==> config.mk <==
export PLATFORM = ihp-sg13g2
export DESIGN_NAME = result_writeback
export DESIGN_NICKNAME = d
export VERILOG_FILES = /design/src/rtl/result_writeback.sv
export SDC_FILE = /design/constraint.sdc
export NUM_CORES = 1
export LEC_CHECK = 0
export BUFFER_PORTS_ARGS = -buffer_cell sg13g2_buf_2
export CAP_MARGIN = 0
export CORE_AREA = 22 22 439 442
export DETAILED_ROUTE_END_ITERATION = 10
export DIE_AREA = 0 0 461 464
export SETUP_SLACK_MARGIN = 0.1
export SYNTH_ARGS = -nofsm -noshare
export SYNTH_HDL_FRONTEND = slang
export SYNTH_SLANG_ARGS = --single-unit
==> constraint.sdc <==
create_clock -name clk -period 3.2 [get_ports clk]
set_clock_uncertainty 0.15 [all_clocks]
set_input_delay 0.48 -clock clk [delete_from_list [all_inputs] [get_ports clk]]
set_output_delay 0.48 -clock clk [all_outputs]
set_load 0.1 [all_outputs]
==> src/rtl/result_writeback.sv <==
// Result writeback: buffers accumulator rows in a small FIFO and
// serialises each row into sign-extended 32-bit words for B memory.
module result_writeback #(
  parameter int LANES      = 8,
  parameter int RES_W      = 17,
  parameter int FIFO_DEPTH = 4,
  parameter int ADDR_W     = 32
) (
  input  logic                   clk,
  input  logic                   rst,
  input  logic                   start,
  input  logic [ADDR_W-1:0]      base_addr,
  input  logic [15:0]            row_count,
  input  logic                   res_valid,
  input  logic [LANES*RES_W-1:0] res_data,
  output logic                   res_ready,
  output logic                   mem_wr_en,
  output logic [ADDR_W-1:0]      mem_wr_addr,
  output logic [31:0]            mem_wr_data,
  input  logic                   mem_wr_ready,
  output logic                   busy,
  output logic                   done,
  output logic                   overflow,
  output logic [15:0]            rows_written
);

  localparam int LW    = $clog2(LANES);
  localparam int PW    = $clog2(FIFO_DEPTH);
  localparam int ROW_W = LANES * RES_W;

  typedef enum logic [1:0] {
    IDLE,
    RUN,
    DONE_ST
  } state_t;

  state_t state, state_nx;

  logic [ROW_W-1:0]  fifo [FIFO_DEPTH];
  logic [PW-1:0]     wr_ptr, rd_ptr;
  logic [PW:0]       count;
  logic [LW-1:0]     lane_ptr;
  logic [ADDR_W-1:0] addr_cnt;
  logic [15:0]       target;
  logic [15:0]       rows_acc;
  logic              last_word;

  logic             full, empty;
  logic             push, pop;
  logic             load, fire;
  logic             lane_end;
  logic             final_word;
  logic             job_start;
  logic [ROW_W-1:0] head;
  logic [RES_W-1:0] lane;

  assign full  = (count == (PW+1)'(FIFO_DEPTH));
  assign empty = (count == '0);

  assign res_ready = (state == RUN) && !full
                     && (rows_acc < target);
  assign push      = res_valid && res_ready;
  assign fire      = mem_wr_en && mem_wr_ready;

  // Output word register refills when empty or being accepted.
  assign load     = (state == RUN) && !empty
                    && (!mem_wr_en || mem_wr_ready);
  assign lane_end = (lane_ptr == LW'(LANES - 1));
  assign pop      = load && lane_end;

  assign final_word = fire && last_word
                      && (rows_written == target - 16'd1);
  assign job_start  = (state == IDLE) && start;

  assign head = fifo[rd_ptr];
  assign lane = head[lane_ptr*RES_W +: RES_W];

  assign busy = (state == RUN);
  assign done = (state == DONE_ST);

  always_comb begin
    state_nx = state;
    unique case (state)
      IDLE: begin
        if (start)
          state_nx = (row_count == 16'd0) ? DONE_ST : RUN;
      end
      RUN: begin
        if (final_word)
          state_nx = DONE_ST;
      end
      DONE_ST: state_nx = IDLE;
      default: state_nx = IDLE;
    endcase
  end

  always_ff @(posedge clk) begin
    if (push)
      fifo[wr_ptr] <= res_data;
  end

  always_ff @(posedge clk or posedge rst) begin
    if (rst) begin
      state        <= IDLE;
      wr_ptr       <= '0;
      rd_ptr       <= '0;
      count        <= '0;
      lane_ptr     <= '0;
      addr_cnt     <= '0;
      target       <= '0;
      rows_acc     <= '0;
      rows_written <= '0;
      overflow     <= 1'b0;
    end else begin
      state <= state_nx;
      if (job_start) begin
        wr_ptr       <= '0;
        rd_ptr       <= '0;
        count        <= '0;
        lane_ptr     <= '0;
        addr_cnt     <= base_addr;
        target       <= row_count;
        rows_acc     <= '0;
        rows_written <= '0;
        overflow     <= 1'b0;
      end else begin
        if (push) begin
          wr_ptr   <= wr_ptr + 1'b1;
          rows_acc <= rows_acc + 16'd1;
        end
        if (pop)
          rd_ptr <= rd_ptr + 1'b1;
        if (push && !pop)
          count <= count + 1'b1;
        else if (!push && pop)
          count <= count - 1'b1;
        // A row blocked only by the row limit is not an overflow.
        if ((state == RUN) && res_valid && full
            && (rows_acc < target))
          overflow <= 1'b1;
        if (load) begin
          addr_cnt <= addr_cnt + ADDR_W'(4);
          lane_ptr <= lane_end ? '0 : lane_ptr + 1'b1;
        end
        if (fire && last_word)
          rows_written <= rows_written + 16'd1;
      end
    end
  end

  always_ff @(posedge clk or posedge rst) begin
    if (rst) begin
      mem_wr_en   <= 1'b0;
      mem_wr_addr <= '0;
      mem_wr_data <= '0;
      last_word   <= 1'b0;
    end else if (load) begin
      mem_wr_en   <= 1'b1;
      mem_wr_addr <= addr_cnt;
      mem_wr_data <= {{(32-RES_W){lane[RES_W-1]}}, lane};
      last_word   <= lane_end;
    end else if (fire) begin
      mem_wr_en <= 1'b0;
    end
  end

endmodule

==> ihp-sg13g2_excerpts/config.mk <==
# Some lines of ihp-sg13g2/config.mk
# The design's config.mk overrides what is set with ?=.
export DONT_USE_CELLS += \
sg13g2_lgcp_1 \
sg13g2_sighold \
sg13g2_slgcp_1 \
sg13g2_dfrbp_2
export IO_PLACER_V ?= Metal2
export IO_PLACER_H ?= Metal3
export MIN_ROUTING_LAYER    ?= Metal2
export MAX_ROUTING_LAYER    ?= Metal5
==> ihp-sg13g2_excerpts/tech.lef <==
# Some lines of ihp-sg13g2/lef/sg13g2_tech.lef
LAYER Metal2
  TYPE ROUTING ;
  DIRECTION VERTICAL ;
  PITCH 0.48 ;
  WIDTH 0.20 ;
END Metal2
LAYER Metal3
  TYPE ROUTING ;
  DIRECTION HORIZONTAL ;
  PITCH 0.42 ;
  WIDTH 0.20 ;
END Metal3
LAYER Metal4
  TYPE ROUTING ;
  DIRECTION VERTICAL ;
  PITCH 0.48 ;
  WIDTH 0.20 ;
END Metal4
LAYER Metal5
  TYPE ROUTING ;
  DIRECTION HORIZONTAL ;
  PITCH 0.42 ;
  WIDTH 0.20 ;
END Metal5
# Some lines of ihp-sg13g2/lef/sg13g2_stdcell.lef
SITE CoreSite
  CLASS CORE ;
  SIZE 0.48 BY 3.78 ;
END CoreSite
==> ihp-sg13g2_excerpts/setRC.tcl <==
# Some lines of ihp-sg13g2/setRC.tcl
# kohm/um and pF/um, for estimates until the routed wires are extracted.
set_layer_rc -layer Metal2 -resistance 2.53519E-03 -capacitance 1.69121E-04
set_layer_rc -layer Metal3 -resistance 1.54329E-03 -capacitance 1.82832E-04
set_layer_rc -layer Metal4 -resistance 6.31424E-04 -capacitance 1.66454E-04
set_layer_rc -layer Metal5 -resistance 6.84051E-04 -capacitance 8.57431E-05
set_wire_rc -signal -resistance 2.07259E-03 -capacitance 1.73072E-04
set_wire_rc -clock -resistance 2.48603E-03 -capacitance 1.44812E-04
==> ihp-sg13g2_excerpts/cells.lib <==
/* Excerpt of the cell library that the flow read, with its values unchanged. Cells: for some kinds
   of gate, the type with the most total area after synthesis (run 1). It also covers part of the
   worst setup path after synthesis (run 1). Some of that path's arcs have their delay table, in
   full. Where several tables fit an arc's edges, the slowest sets its delay; tables that set no
   delay on this path are left out. Everything else is left out. */
/* ihp-sg13g2/lib/sg13g2_stdcell_typ_1p20V_25C.lib */
library (sg13g2_stdcell_typ_1p20V_25C) {
  delay_model : table_lookup;
  capacitive_load_unit (1,pf);
  leakage_power_unit : "1pW";
  time_unit : "1ns";
  voltage_unit : "1V";
  input_threshold_pct_fall : 50;
  input_threshold_pct_rise : 50;
  nom_temperature : 25;
  nom_voltage : 1.2;
  output_threshold_pct_fall : 50;
  output_threshold_pct_rise : 50;
  slew_lower_threshold_pct_fall : 20;
  slew_lower_threshold_pct_rise : 20;
  slew_upper_threshold_pct_fall : 80;
  slew_upper_threshold_pct_rise : 80;
  operating_conditions (sg13g2_stdcell_typ_1p20V_25C) {
    process : 1;
    temperature : 25;
    voltage : 1.2;
  }
  lu_table_template (TIMING_DELAY_7x7ds1) {
    variable_1 : input_net_transition;
    variable_2 : total_output_net_capacitance;
  }
  cell (sg13g2_buf_1) {
    area : 7.2576;
    pin (X) {
      direction : "output";
      function : "A";
      max_capacitance : 0.3;
      timing () {
        related_pin : "A";
        timing_sense : positive_unate;
        timing_type : combinational;
        cell_rise (TIMING_DELAY_7x7ds1) {
          index_1 ("0.0186, 0.0966, 0.174, 0.3294, 0.6408, 1.263, 2.5074");
          index_2 ("0.001, 0.0234, 0.039, 0.0648, 0.108, 0.18, 0.3");
          values ( \
            "0.0497009, 0.115315, 0.158891, 0.230819, 0.350969, 0.551218, 0.884669", \
            "0.0829743, 0.149228, 0.192875, 0.26469, 0.385024, 0.585176, 0.91895", \
            "0.103788, 0.170779, 0.214343, 0.286279, 0.406452, 0.606907, 0.940268", \
            "0.132908, 0.202704, 0.246186, 0.317797, 0.437829, 0.63809, 0.971759", \
            "0.172056, 0.249008, 0.292117, 0.363637, 0.483223, 0.683356, 1.01661", \
            "0.224761, 0.315172, 0.358203, 0.429152, 0.5489, 0.747993, 1.08054", \
            "0.295565, 0.406667, 0.45348, 0.525325, 0.64542, 0.845755, 1.1786" \
          );
        }
      }
    }
    pin (A) {
      direction : "input";
      capacitance : 0.00226339;
      rise_capacitance : 0.00229273;
      fall_capacitance : 0.00223405;
    }
  }
  cell (sg13g2_buf_16) {
    area : 45.36;
    cell_leakage_power : 1385.39;
    pin (X) {
      direction : "output";
      function : "A";
      max_capacitance : 4.8;
    }
    pin (A) {
      direction : "input";
      capacitance : 0.0170499;
      rise_capacitance : 0.0173358;
      fall_capacitance : 0.016764;
    }
  }
  cell (sg13g2_dfrbpq_1) {
    area : 48.9888;
    cell_leakage_power : 510.516;
    pin (Q) {
      direction : "output";
      function : "IQ";
      max_capacitance : 0.3;
    }
    pin (CLK) {
      direction : "input";
      capacitance : 0.00276968;
      rise_capacitance : 0.00296935;
      fall_capacitance : 0.00253673;
    }
    pin (D) {
      direction : "input";
      capacitance : 0.00141962;
      rise_capacitance : 0.00140953;
      fall_capacitance : 0.00142972;
    }
    pin (RESET_B) {
      direction : "input";
      capacitance : 0.00508666;
      rise_capacitance : 0.00509659;
      fall_capacitance : 0.00507838;
    }
    ff (IQ,IQN) {
      clear : "RESET_B'";
      clocked_on : "CLK";
      next_state : "D";
    }
  }
  cell (sg13g2_mux2_1) {
    area : 18.144;
    cell_leakage_power : 246.339;
    pin (X) {
      direction : "output";
      function : "(!S*A0)+(S*A1)";
      max_capacitance : 0.3;
    }
    pin (A0) {
      direction : "input";
      capacitance : 0.00278055;
      rise_capacitance : 0.00282301;
      fall_capacitance : 0.00273808;
    }
    pin (A1) {
      direction : "input";
      capacitance : 0.00288461;
      rise_capacitance : 0.0029269;
      fall_capacitance : 0.00284232;
    }
    pin (S) {
      direction : "input";
      capacitance : 0.00505031;
      rise_capacitance : 0.00509659;
      fall_capacitance : 0.00500403;
    }
  }
  cell (sg13g2_o21ai_1) {
    area : 9.072;
    cell_leakage_power : 126.64;
    pin (Y) {
      direction : "output";
      function : "!((A1+A2)*B1)";
      max_capacitance : 0.3;
      timing () {
        related_pin : "B1";
        timing_sense : negative_unate;
        timing_type : combinational;
        when : "(!A1 * A2)";
        cell_fall (TIMING_DELAY_7x7ds1) {
          index_1 ("0.0186, 0.0966, 0.174, 0.3294, 0.6408, 1.263, 2.5074");
          index_2 ("0.001, 0.0234, 0.039, 0.0648, 0.108, 0.18, 0.3");
          values ( \
            "0.0305325, 0.125421, 0.189685, 0.295857, 0.473533, 0.769475, 1.2627", \
            "0.0513187, 0.164905, 0.230136, 0.336448, 0.514298, 0.81075, 1.30396", \
            "0.0623565, 0.198658, 0.268314, 0.376429, 0.554242, 0.850408, 1.34397", \
            "0.0764785, 0.250706, 0.332275, 0.450627, 0.633447, 0.929889, 1.42266", \
            "0.0946925, 0.325776, 0.429484, 0.57201, 0.778373, 1.08925, 1.58432", \
            "0.116567, 0.429012, 0.565673, 0.750947, 1.00547, 1.36629, 1.89842", \
            "0.139551, 0.558188, 0.747135, 0.995308, 1.33004, 1.78661, 2.42144" \
          );
        }
      }
    }
    pin (A1) {
      direction : "input";
      capacitance : 0.00337155;
      rise_capacitance : 0.00346418;
      fall_capacitance : 0.00327892;
    }
    pin (A2) {
      direction : "input";
      capacitance : 0.0033406;
      rise_capacitance : 0.00352754;
      fall_capacitance : 0.00315366;
    }
    pin (B1) {
      direction : "input";
      capacitance : 0.00320963;
      rise_capacitance : 0.00329962;
      fall_capacitance : 0.00311964;
    }
  }
}
* After elaboration in Yosys (flattened, before gate mapping)
Memory sizes are Yosys's and may differ from the RTL's. Cells that the tools add are included. Widths: inputs -> output; s select.
Word-level totals: bits in registers 144, RAM bits 544, output and inout bits 85, word-level logic and storage cells 92, memories kept 1
Operators by class: add/subtract/negate cells 9, multipliers 1, $lt $le $gt $ge 1, equality and inequality tests 7, shifts and indexed selects 1, muxes and demuxes 26, reduce and logical (&&, ||, !) cells 32
Memory list:
- fifo | words 4, width 136, read ports 1, clocked after Yosys merged registers in 0, write ports 1, line 39 | logic [ROW_W-1:0] fifo [FIFO_DEPTH];
Operator list (number):
- $shiftx 136x9->17 | 1
- $mux 16 | 4
- $mux 32 | 2
- $add 16x1->16 const B | 2
- $add 32x3->32 const B | 1
- $mux 3 | 6
- $eq 16x16->1 | 1
- $logic_not 16->1 | 1
- $lt 16x16->1 | 1
- $sub 16x1->16 const B | 1
- $logic_and 1x1->1 | 15
- $mux 2 | 7
- $reduce_bool 2->1 | 6
- $mul 3x5->8 const B | 1
- $add 3x1->3 const B | 2
- $eq 3x3->1 const B | 2
- $mux 1 | 6
- $logic_not 1->1 | 5
- $add 2x1->2 const B | 2
- $pmux 2 s2 | 1
- $logic_not 3->1 | 1
- $reduce_bool 3->1 | 1
- $sub 3x1->3 const B | 1
- $eq 2x1->1 const B | 1
- other kinds (6) | 6

* Logic depth before layout (Yosys ltp)
Gate-level depths: netlist (run 1).
depth in word-level cells 10, mapped depth 13, depth with buffers taken out 7

* Least setup slack after synthesis (run 1)
No wires, ideal clock.
path kind flip-flop to output port, start point register state[1], end point output port res_ready, arrival time 1.369 ns, required time 2.570 ns, setup slack 1.201 ns, cell stages (with the launch flop) 8, path buffers 2, cell sequence dfrbpq_1 nand2b_1 buf_1 inv_1 o21ai_1 a221oi_1 buf_1 and2_1
Between the ends: cells in the longest elaborated chain, start to end 3
RTL lines:
- start, declared | line 37 | state_t state, state_nx;
- start signal, assigned | line 115 | state <= state_nx;
- $eq 2x1->1
- named net busy | line 21 | output logic busy,
- $logic_and 1x1->1 | line 60 | assign res_ready = (state == RUN) && !full
- $logic_and 1x1->1 | line 61 | && (rows_acc < target);
- end, declared | line 16 | output logic res_ready,
The timed path passes the listed nets, and every way through them passes these cells.

* Worst setup path in the final report (run 1)
start point input port res_valid, end point memory fifo[3][128] (netlist name)
Between the ends: cells in the longest elaborated chain, start to end 3
RTL lines:
- start, declared | line 14 | input logic res_valid,
- $logic_and 1x1->1 | line 62 | assign push = res_valid && res_ready;
- $mux 1 | line 98 | if (push)
- $mux 1 (implied by the code) | line 99 | fifo[wr_ptr] <= res_data;
- end, declared | line 39
Every way passes these cells.

* The excerpt's cells in the synthesized netlist (run 1)
Instances and area:
- dfrbpq_1 | number 688, area of all instances 33704.3 µm²
- mux2_1 | number 592, area of all instances 10741.2 µm²
- buf_16 | number 35, area of all instances 1587.6 µm²
- buf_1 | number 95, area of all instances 689.5 µm²
- o21ai_1 | number 76, area of all instances 689.5 µm²
- other types (35) | number 770, area of all instances 12896.5 µm²
- total | number 2256, area of all instances 60308.5 µm²

* Cell delays on the worst setup path before layout (run 1)
No wires, ideal clock.
Launch: path kind flip-flop to output port, launch clock arrival 0.0000 ns
Arcs:
- dfrbpq_1 | pins CLK to Q, transitions rise to fall, input slew 0.0000 ns, load capacitance 0.0097 pF, cell delay 0.1666 ns, arrival at the output 0.1666 ns
- nand2b_1 | pins A_N to Y, transitions fall to fall, input slew 0.0395 ns, load capacitance 0.0022 pF, cell delay 0.0766 ns, arrival at the output 0.2432 ns
- buf_1 | pins A to X, transitions fall to fall, input slew 0.0326 ns, load capacitance 0.0147 pF, cell delay 0.0925 ns, arrival at the output 0.3357 ns
- inv_1 | pins A to Y, transitions fall to rise, input slew 0.0546 ns, load capacitance 0.1060 pF, cell delay 0.3340 ns, arrival at the output 0.6696 ns
- o21ai_1 | pins B1 to Y, transitions rise to fall, input slew 0.4325 ns, load capacitance 0.0050 pF, cell delay 0.1167 ns, arrival at the output 0.7864 ns
- a221oi_1 | pins C1 to Y, transitions fall to rise, input slew 0.1012 ns, load capacitance 0.0023 pF, cell delay 0.1003 ns, arrival at the output 0.8867 ns
- buf_1 | pins A to X, transitions rise to rise, input slew 0.0994 ns, load capacitance 0.0112 pF, cell delay 0.1140 ns, arrival at the output 1.0007 ns
- and2_1 | pins B to X, transitions rise to rise, input slew 0.0575 ns, load capacitance 0.1000 pF, cell delay 0.3683 ns, arrival at the output 1.3690 ns
At the end point: arrival time 1.3690 ns, required time 2.5700 ns, setup slack 1.2010 ns

==> results by stage, run 1 <==
Placed design:
- The number of input and output port buffers inserted is 273.
- The placed wire-length estimate is roughly 93 mm.
- The post-placement worst setup slack is about 0.57 ns.
- Routability-driven placement finished with a final weighted congestion of between 0.5 and 0.6.

Worst setup path:
- In this design, the stage delay of the slowest critical-path cell is around 0.63 ns.
- The dominant delay contributor by cell family on the critical path is buffers and inverters.
- The nature of the critical path startpoint is an input pin.
- The dominant cell type by count on the critical path is sg13g2_buf_2.
- Traced cell by cell, the critical path runs through dlygate4sd3_1 > buf_2 > nand3b_1 > a21oi_1 > o21ai_1 > a21o_1 > a21oi_2 > nand3_1 > buf_4 > buf_2 > mux2_1.
- The worst-path cell with the longest stage delay is sg13g2_nand3_1.
- Along the worst path, the maximum fanout reaches 8.
- The worst setup path is captured at a flip-flop.
- Data arrives at the worst endpoint at 2.68 ns.
- The type of the worst setup path is in2reg.
- The number of buffer and inverter instances along the worst setup path is 4.
- Data on the critical path is required at its endpoint by approximately 3.3 ns.

Floorplanning:
- In this run the vertical extent of the chip is ~460 um.
- The initial core utilization is a little over a third.
- The total core area is about 0.17 mm^2.
- The floorplan step set the die width to between 400 and 500 um.
- The cell row count is 110.
- The area enclosed by the die boundary is between 0.2 and 0.25 mm^2.
- Pin placement for this block handled about 270 I/O pins.
- The flow inserted 0 tap cells.

Synth:
- In this run, synthesis produced a sequential element count of between 600 and 700.
- The top cell type by area accounts for between 50 and 60% of the synthesized area.
- The number of distinct library cells after synthesis is 40.
- For this run, the leading register cell type out of synthesis is sg13g2_dfrbpq_1.
- The number of standard cells after synthesis is roughly 2,300.
- The cell area after technology mapping is 0.0603 mm^2.
- The count of warnings emitted by yosys is 1.
- sg13g2_dfrbpq_1 is the most common cell in the netlist.
- By area the synthesized netlist is led by sg13g2_dfrbpq_1, sg13g2_mux2_1, sg13g2_mux4_1.
- Of the synthesized area, sequential elements account for approximately 56%.
- The commonest cells after synthesis are sg13g2_dfrbpq_1, sg13g2_mux2_1, sg13g2_mux4_1, sg13g2_buf_1, sg13g2_nand2_1.
- The top cell type by total area after synthesis is sg13g2_dfrbpq_1.
- The average instance in the mapped netlist occupies roughly 27 um^2.

Drt:
- In the routed design, unresolved DRC markers number 0.
- The length of the first detailed-routing pass in iterations is 4.
- The post-route antenna net violation count is 0.
- Dividing the detail-routed via count by the number of cells gives 5.92.
- Dividing the detail-routed wire length by the instance count gives approximately 36 um.
- The total number of vias is 19,300.
- Wires add up to 119 mm.
- After the first detailed-routing iteration, the DRC count stood at 844.

Clock network:
- The number of clock buffers added by TritonCTS is between 100 and 150.
- After clock tree synthesis, the repair step resized 0 gates.
- The clock sink count is between 600 and 700.
- The clock latency at the later pin of the worst-skew pair is around 0.38 ns.
- The cts-stage hold buffer count is 0.
- The clock slew at the register clock pins of the worst setup and hold paths is ~0.02 ns.
- The number of buffers on the longest clock path is 3.
- CTS placed an instance of sg13g2_buf_16 at the clock tree root.
- TritonCTS built the clock tree.
- Buffers added to address setup during post-CTS repair amount to 0.
- In this run the number of H-tree levels came out at 4.

STA:
- The max-fanout violation count was 1.
- At the pin with the least slew margin, the transition time is around 0.71 ns.
- Summed over all failing endpoints, the final setup total negative slack is 0 ns.
- The maximum operating frequency is about 0.38 GHz.
- The worst path uses between 80 and 90% of the clock period.
- Measured against its own limit, the worst slew margin works out to 71.6%.
- Setup violations remaining at the end of the flow were counted as 0.
- Counting I/O delays and the setup requirement, the final critical path takes ~2.6 ns.
- Setup repair after global routing left no endpoint under its margin.
- The final hold violation count is 0.
- The post-route worst setup slack is 0.590 ns.
- The total count of max-transition violations in the final report is 0.

Power:
- The analysis attributes to net switching a power of between 0.009 and 0.01 W.
- Power spread over the standard cell area amounts to about 530 mW/mm^2.
- The leakage power is between 6000 and 7000 nW.
- Net switching is 24.8% of the power.
- The cell internal power dissipation is approximately 0.028 W.
- The worst-case IR drop observed on VDD is between 0.007 and 0.008 V.
- The part of the power in the clock network is between 20 and 25%.
- Combinational logic is responsible for between 20 and 30% of the overall power.
- Registers are responsible for roughly half of the overall power.

Global route:
- In the global route stage, Metal3 resource usage came out at about an eighth.
- In the global route stage, overall resource usage came out at under 10%.
- The final global-route overflow total is 0.
- The wire length of the first global-routing pass is about 170 mm.
- The via count of the first global-routing pass was 21,300.
- The largest net degree at the start of global routing is 17.
- Global routing used 16.1% of the available Metal2 tracks.
- The initial antenna violation count came to 5.
- The Metal4 routing resource usage after global routing is less than 1%.
- The routing layer with the top usage in global route is Metal2.

Finish:
- Cells with a size suffix above 1 make up approximately 14% of the layout.
- The final layout net count is approximately 3,400.
- The synthesis-to-layout area growth is 17.9%.
- The layout has ~10,000 filler cells.

Flow run:
- The max-cap check violation count is 0.

Status:
- The flow ran to the end, but the final reports show violations.
- The checks that failed: max-fanout violations.

Hold path:
- The classification of the worst-slack hold path is reg2reg.
sequential cells by signal, indices dropped and copies added, names as in the netlist:
register and cells:
last_word 1, fifo 544, mem_wr_addr 32, overflow 1, addr_cnt 32, rows_written 16
count 3, mem_wr_data 17, wr_ptr 2, mem_wr_en 1, rows_acc 16, state 2
rd_ptr 2, target 16, lane_ptr 3
layout make-up:
class | instances | area, um^2 | area share (%)
flip-flops and latches | 688 | 33700 | 47.4
tie cells | 544 | 3950 | 5.55
clock buffers | 113 | 5130 | 7.21
multi-input cells | 1304 | 22500 | 31.7
diodes | 1 | 5.44 | 0.00765
inverters | 28 | 156 | 0.219
repair buffers | 580 | 5630 | 7.91
per-stage QoR:
stage               instance area (um^2)  std cells  power (W)  hold WS (ns)  utilization, %
global route                       71100       3258     0.0390        0.0117            41.0
CTS                                69900       3183     0.0377        0.0409            40.3
finish                             71100       3258     0.0374         0.132            41.0
global placement                   64800       3070     0.0297         0.121            37.4
detailed placement                 64800       3070     0.0299         0.128            37.4
floorplan                          64300       2799     0.0275         0.130               -
routing by layer:
layer / wire, um / share of wire (%)
Metal2: 60700 / 51
Metal3: 57300 / 48
Metal4: 627 / 0.53
Metal5: 65 / 0.055
logic make-up (layout without fill, tap and decap cells):
family          Yosys count  in the layout  synth area share, %
xor+xnor                 56             56                 1.35
flops                   688            688                 55.9
buf+inv                 263            721                 6.72
compound gates          148            148                 2.44
simple gates            338            338                 5.05
other cells               1            545               0.0120
mux                     762            762                 28.6
power by group through the flow:
stage | combinational [W] | clock (W) | sequential (W)
finish | 0.0108 | 0.00774 | 0.0189
global route | 0.0116 | 0.00814 | 0.0192
CTS | 0.0109 | 0.00782 | 0.0189
detailed placement | 0.0109 | 0 | 0.0190
global placement | 0.0108 | 0 | 0.0189
floorplan | 0.00829 | 0 | 0.0192
worst paths after layout:
check | startpoint | to | slack, ns | cells after the start
max reg2reg | target[0] | fifo[3][128] | 0.59 | 9
max in group asynchronous | rst | mem_wr_addr[22] | 1.85 | 5
min in group asynchronous | rst | rows_written[8] | 0.38 | 3
max | res_valid | fifo[3][128] | 0.59 | 11
min reg2reg | mem_wr_addr[23] | mem_wr_addr[23] | 0.13 | 2
min | mem_wr_addr[23] | mem_wr_addr[23] | 0.13 | 2
worst reg2reg max path, stage delays in order, from the launching register on:
cell             delay (ns)
sg13g2_dfrbpq_1        0.24
sg13g2_nor2b_1         0.13
sg13g2_a221oi_1        0.08
sg13g2_o21ai_1         0.11
sg13g2_nand4_1         0.29
sg13g2_a21oi_2         0.22
sg13g2_nand3_1         0.63
sg13g2_buf_4           0.26
sg13g2_buf_2           0.17
sg13g2_mux2_1          0.16
cell usage in the layout (no fill, tap or decap), drive strengths merged, types with 30 or more instances in the layout:
cell type / instances
a21oi: 39
buf: 619
dfrbpq: 688
dlygate4sd3: 74
mux2: 592
mux4: 170
nand2: 93
nor2: 58
nor2b: 33
o21ai: 76
tiehi: 544
xor2: 30
Note: power is estimated with default switching activity, not from simulation.
==> run 2, diff against run 1 <==
==> constraint.sdc (replaced) <==
create_clock -name clk -period 2.7 [get_ports clk]
set_clock_uncertainty 0.15 [all_clocks]
set_input_delay 0.405 -clock clk [delete_from_list [all_inputs] [get_ports clk]]
set_output_delay 0.405 -clock clk [all_outputs]
set_load 0.1 [all_outputs]
==> results by stage, run 2 (synthesis gave the netlist of run 1 again) <==
Status:
- The run finished, with violations left.
- The final reports fail on max-fanout violations.

STA:
- The worst path uses a little under nine tenths of the clock period.
- Setup repair after global routing left no endpoint under its margin.
- The worst hold margin is 0.0808 ns (-0.0509 ns).
- The max-fanout violation count came to 1 (unchanged).
- The final setup violation count is 0 (unchanged).
- The final hold violation count is 0 (unchanged).
- The post-route worst setup slack came to 0.401 ns (-0.189 ns).
- The total count of max-transition violations in the final report is 0 (unchanged).
- The transition time at the pin with the least slew margin is 0.458 ns (-0.254 ns).
- The sum of negative setup slack came to 0 ns (unchanged).
- The shortest clock period the worst path allows after layout is approximately 2.3 ns.
- The worst slew margin relative to its limit is 81.7% (+10 points).
- The maximum operating frequency is 0.435 GHz.

Finish:
- The end-of-flow core utilization was 40.6% (-0.49 points).
- The number of flip-flops under the largest register name is 544 (unchanged).
- From synthesis to final layout, the design area changed by 16.5%.
- The total inserted antenna cells was 0 (-1).
- Leaving out fill and tap cells, the most frequent cell in the layout is sg13g2_dfrbpq_1.
- The total of fill cells in the finished design is 10,100 (+0.87%).
- The library cells used most frequently in the layout, excluding fill and tap cells, are sg13g2_dfrbpq_1, sg13g2_mux2_1, sg13g2_tiehi.
- The share of post-route cells with drive strength above 1 is 14.8% (+0.64 points).
- The largest registers in the layout are fifo (544), addr_cnt (32), mem_wr_addr (32).
- The register bank with the most flops is fifo.
- The final layout net count is 3,392 (-1.3%).

Global route:
- The via count of the first global-routing pass is 21,600 (+1.6%).
- The global-route total usage across every layer is 7.15% (+0.090 points).
- The largest net degree at the start of global routing was 17 (unchanged).
- The wire length of the first global-routing pass came to 174 mm (+1.2%).
- The final global-route overflow total is 0 (unchanged).
- The initial antenna violation count was 5 (unchanged).

Worst setup path:
- The worst setup path is captured at an output pin.
- STA classifies the critical path startpoint as a flip-flop.
- The type of the worst setup path is reg2out.
- The data arrival time of the critical path is 1.74 ns (-0.94 ns).
- The highest fanout seen on the critical path is 7 (-1).
- The data required time at the worst endpoint came to 2.14 ns (-1.13 ns).

Power:
- The power share of the sequential group is 50.2% (-0.2 points).
- The cell internal power dissipation is 0.0333 W (+18%).
- The fraction of power consumed by combinational cells is 29.1% (+0.2 points).
- The leakage power is 6950 nW (+0.38%).
- The worst vdd rail ir drop is 0.00765 V (+2.2%).
- The total net switching power is 0.0112 W (+20%).
- The power per cell area is 633 mW/mm^2 (+20%).
- The part of the power in the clock network is 20.8% (about the same).
- The switching part of the total power is 25.1% (+0.24 points).
- The final total power is 0.0445 W (+19%).

Drt:
- The wire length reported by the detailed router was 119 mm (+0.43%).
- The detail-routed net length per standard cell is 37.1 um (+1.9%).
- The average vias per placed instance is 5.98 (+0.90%).
- The number of DRC violations after detailed-routing iteration 0 is 701 (-17%).
- The number of design rule violations left after detail routing is 0 (unchanged).
- The total number of vias was 19,200 (-0.55%).
- The post-route antenna net violation count is 0 (unchanged).
- The length of the first detailed-routing pass in iterations is 4 (unchanged).

Clock network:
- The clock sink count is 688 (unchanged).
- The CTS buffer count is 103 (unchanged).
- The TritonCTS clock tree is built.
- The number of instances resized during post-cts repair came to 0 (unchanged).
- The H-tree depth reported by CTS is 4 (unchanged).
- The root buffer selected by CTS is sg13g2_buf_16.
- The number of buffers on the longest clock path was 3 (unchanged).
- The clock latency at the later pin of the worst-skew pair is 0.35 ns (-0.03 ns).
- The clock slew at the register clock pins of the worst setup and hold paths was 0.02 ns (about the same).

Placed design:
- The number of input and output port buffers inserted was 273 (unchanged).
- The post-placement worst setup slack is 0.395 ns (-0.170 ns).
- The placed wire-length estimate was 93.5 mm (+0.36%).
- The global placer's final weighted congestion is 0.554 (about the same).

Floorplanning:
- The number of primary I/O pins is 274 (unchanged).
- The number of well taps is 0 (unchanged).
- The cell row count is 110 (unchanged).
- The total core area came to 0.173 mm^2 (unchanged).
- The area enclosed by the die boundary is 0.214 mm^2 (unchanged).
- The horizontal die dimension is 461 um (unchanged).
- The initial core utilization is 34.8% (unchanged).
- The vertical die dimension is 464 um (unchanged).

Flow run:
- The max-cap check violation count is 0 (unchanged).

Hold path:
- The classification of the worst-slack hold path is in2reg.
run 2: power groups by stage:
stage | clock, W | combinational, W | sequential [W]
2_1_floorplan | 0 | 0.00982 | 0.0227
3_3_place_gp | 0 | 0.0129 | 0.0224
3_5_place_dp | 0 | 0.0130 | 0.0225
4_1_cts | 0.00933 | 0.0131 | 0.0224
5_1_grt | 0.00971 | 0.0139 | 0.0227
6_report | 0.00923 | 0.0129 | 0.0223
run 2: area by class of cell:
| type | count | area [um^2] | share of cell area, % |
|---|---|---|---|
| Sequential cell | 688 | 33700 | 48.0 |
| Inverter | 28 | 156 | 0.222 |
| Timing Repair Buffer | 534 | 4780 | 6.81 |
| Tie cell | 544 | 3950 | 5.62 |
| Multi-Input combinational cell | 1304 | 22500 | 32.1 |
| Clock buffer | 113 | 5130 | 7.30 |
run 2: final timing paths:
path,depth (start not counted),slack (ns),startpoint,end
min reg2reg,2,0.13,mem_wr_data[14],mem_wr_data[14]
min,3,0.08,base_addr[11],addr_cnt[11]
min in group asynchronous,2,0.18,rst,rows_written[8]
max reg2reg,12,0.43,target[0],fifo[0][80]
max,8,0.40,target[0],res_ready
max in group asynchronous,5,1.42,rst,mem_wr_data[16]
run 2: timing repair:
item,CTS,global route
endpoints found under the hold margin,12,0
hold buffers,12,0
setup buffers,0,4
endpoints found under the setup margin,0,1
run 2: per-layer routing:
layer | vias to the layer above | share of wire (%) | global-route usage (%) | wire length, um
Metal4 | 8 | 0.52 | 0 | 620
Metal5 | - | 0.036 | 0 | 43
Metal3 | 104 | 49 | 12.8 | 58600
Metal2 | 8816 | 50 | 16.1 | 59900
Metal1 | 10300 | - | - | -
run 2: stage by stage:
stage          std cells  area, um^2
4_1_cts             3207       70200
5_1_grt             3211       70300
3_3_place_gp        3082       64900
3_5_place_dp        3082       64900
2_1_floorplan       2799       64300
6_report            3211       70300
run 2: critical path, stage by stage (launching register included):
cell,delay [ns]
sg13g2_dfrbpq_1,0.24
sg13g2_nor2b_1,0.13
sg13g2_a221oi_1,0.08
sg13g2_o21ai_1,0.12
sg13g2_nand4_1,0.13
sg13g2_buf_2,0.12
sg13g2_a221oi_1,0.21
sg13g2_and2_1,0.15
sg13g2_buf_2,0.22
==> run 3, diff against run 2 <==
==> constraint.sdc (replaced) <==
create_clock -name clk -period 2.7 [get_ports clk]
set_clock_uncertainty 0.15 [all_clocks]
set_input_delay 0.135 -clock clk [delete_from_list [all_inputs] [get_ports clk]]
set_output_delay 0.135 -clock clk [all_outputs]
set_load 0.1 [all_outputs]
==> results by stage, run 3 (synthesis gave the netlist of run 1 again) <==
Drt:
- The routed wire length on Metal4 is 1.16 mm (+87%).
- The detail-routed net length per standard cell came to 35.6 um (-4.1%).
- The number of DRC violations after detailed-routing iteration 0 is 716 (+2.1%).
- The total routed wire length on the Metal2 layer is 61.5 mm (+2.6%).
- The total number of vias came to 19,800 (+3.2%).
- The wire length reported by the detailed router was 121 mm (+1.3%).
- The post-route antenna net violation count is 0 (unchanged).
- The number of design rule violations left after detail routing came to 0 (unchanged).
- The length of routed Metal3 wiring is 58.1 mm (-0.88%).
- The average vias per placed instance is 5.84 (-2.3%).
- The length of the first detailed-routing pass in iterations is 4 (unchanged).

Floorplanning:
- The number of well taps is 0 (unchanged).
- The initial core utilization is 34.8% (unchanged).
- The number of primary I/O pins is 274 (unchanged).
- The cell row count is 110 (unchanged).
- The total core area was 0.173 mm^2 (unchanged).
- The vertical die dimension is 464 um (unchanged).
- The horizontal die dimension is 461 um (unchanged).
- The area enclosed by the die boundary is 0.214 mm^2 (unchanged).

Placed design:
- The global placer's final weighted congestion is 0.551 (-0.56%).
- The placed wire-length estimate is 93.4 mm (-0.17%).
- The number of placed cells counting well taps came to 3,084 (+0.065%).
- The post-placement worst setup slack is 0.221 ns (-0.174 ns).
- The number of input and output port buffers inserted is 273 (unchanged).

Worst setup path:
- STA classifies the critical path startpoint as a flip-flop.
- The setup slack of the worst register-to-register path is 0.42 ns (about the same).
- The critical register-to-register path startpoint is target[1].
- The type of the worst setup path is reg2reg.
- The data required time at the worst endpoint is 2.78 ns (+0.64 ns).
- The endpoint identified for the worst register-to-register timing path is fifo[0][59].
- The data arrival time of the critical path was 2.36 ns (+0.62 ns).
- The most critical setup path has its endpoint at fifo[0][59].
- The depth of the worst register-to-register path came to 10 (-2).
- The launching instance or port of the critical path is target[1].
- STA classifies the critical path endpoint as a flip-flop.
- The highest fanout seen on the critical path is 8 (+1).

Power:
- The leakage power is 6830 nW (-1.7%).
- The worst vdd rail ir drop is 0.0120 V (+57%).
- The power per cell area is 608 mW/mm^2 (-3.9%).

Clock network:
- The root buffer selected by CTS is sg13g2_buf_16.
- The clock slew at the register clock pins of the worst setup and hold paths is 0.03 ns (about the same).
- The CTS buffer count is 103 (unchanged).
- The TritonCTS clock tree is built.
- The number of setup buffers added after CTS came to 0 (unchanged).
- The number of buffers on the longest clock path came to 3 (unchanged).
- The clock latency at the later pin of the worst-skew pair came to 0.35 ns (about the same).
- The clock sink count is 688 (unchanged).
- The H-tree depth reported by CTS is 4 (unchanged).

Finish:
- The end-of-flow core utilization is 42.2% (+1.7 points).
- The share of post-route cells with drive strength above 1 is 13.7% (-1.1 points).
- The synthesis-to-layout area growth is 21.3%.
- The post-layout instance count excluding filler cells is 3,391 (+5.6%).
- The register bank with the most flops is fifo.
- Leaving out fill and tap cells, the most frequent cell in the layout is sg13g2_dfrbpq_1.
- The total of fill cells in the finished design is 9,873 (-1.8%).
- In the layout the commonest cells are sg13g2_dfrbpq_1, sg13g2_mux2_1, sg13g2_tiehi.
- The final layout net count is 3,570 (+5.2%).
- The number of flip-flops under the largest register name is 544 (unchanged).
- The largest registers in the layout are fifo (544), addr_cnt (32), mem_wr_addr (32).

STA:
- The post-route worst setup slack was 0.423 ns (+0.0225 ns).
- The part of the cycle the worst path needs was 84.3% (-0.83 points).
- The maximum operating frequency is 0.439 GHz (+0.99%).
- The transition time at the pin with the least slew margin is 0.447 ns (-0.0106 ns).
- The final hold violation count is 0 (unchanged).
- Setup repair after global routing left no endpoint under its margin.
- The shortest clock period the worst path allows after layout came to 2.28 ns (-0.0225 ns).
- The max-fanout violation count was 2 (+1).
- The sum of negative setup slack came to 0 ns (unchanged).
- The final setup violation count is 0 (unchanged).
- The worst hold margin is 0.0914 ns (+0.0106 ns).
- The total count of max-transition violations in the final report is 0 (unchanged).
- The worst slew margin relative to its limit is 82.2% (+0.42 points).

Global route:
- The via count of the first global-routing pass came to 22,200 (+2.8%).
- The largest net degree at the start of global routing came to 17 (unchanged).
- The final global-route overflow total is 0 (unchanged).
- The wire length of the first global-routing pass is 177 mm (+2.0%).
- The global-route total usage across every layer came to 7.24% (+0.090 points).
- The initial antenna violation count is 3 (-2).

Hold path:
- The classification of the worst-slack hold path is in2async.

Status:
- The flow ran to the end, but the final reports show violations.
- The checks that failed: max-fanout violations.

Flow run:
- The max-cap check violation count came to 0 (unchanged).
-- run 3: changes by cell type in the layout (fill, tap and decap cells not counted) --
cell,before,now
sg13g2_antennanp,0,2
sg13g2_nor3_1,15,14
sg13g2_buf_8,6,5
sg13g2_dlygate4sd3_1,12,192
sg13g2_buf_1,174,185
sg13g2_buf_2,327,315
sg13g2_nor3_2,1,2
-- run 3: worst min path at each step --
stage,startpoint,end,slack (ns),cells past startpoint
global route,rst,rows_acc[4],0.06,3
floorplan,base_addr[10],addr_cnt[10],0.08,2
detailed placement,mem_wr_addr[23],mem_wr_addr[23],0.13,2
finish,rst,rows_acc[4],0.09,3
global placement,mem_wr_data[9],mem_wr_data[9],0.12,2
CTS,rst,rows_acc[4],0.03,3
-- run 3: layout make-up --
type | count | area (um^2) | share of cell area, %
antenna | 2 | 10.9 | 0.0149
tie | 544 | 3950 | 5.40
clock buffer | 113 | 5130 | 7.01
inverter | 28 | 156 | 0.213
timing repair buffer | 712 | 7670 | 10.5
sequential | 688 | 33700 | 46.1
multi-input combinational | 1304 | 22600 | 30.8
-- run 3: layer usage --
metal   share of wire (%)  track usage [%]
Metal5              0.017                0
Metal2                 51             16.6
Metal4               0.96           0.0253
Metal3                 48             12.7
-- run 3: metrics by stage --
step,area (um^2),power [W]
5_1_grt,73200,0.0464
2_1_floorplan,64300,0.0326
4_1_cts,73100,0.0449
6_report,73200,0.0445
3_5_place_dp,64900,0.0354
3_3_place_gp,64900,0.0353
-- run 3: critical path, stage by stage (launching register included) --
cell and delay [ns]:
sg13g2_dfrbpq_1 0.25, sg13g2_nor2b_1 0.13, sg13g2_a221oi_1 0.05, sg13g2_o21ai_1 0.12
sg13g2_nand4_1 0.27, sg13g2_a21o_2 0.25, sg13g2_nor3_2 0.16, sg13g2_buf_2 0.18
sg13g2_buf_8 0.11, sg13g2_buf_1 0.24, sg13g2_mux2_1 0.23
-- run 3: repair_timing --
item	in CTS	in global routing
endpoints found under the hold margin	602	0
hold buffers	192	0
setup endpoints to repair	0	36
resized for setup	0	1
-- run 3: where the power goes --
part	switching [W]	internal, W
clock network	0.00313	0.00607
logic	0.00605	0.00693
registers	0.00189	0.0204
total	0.0111	0.0334
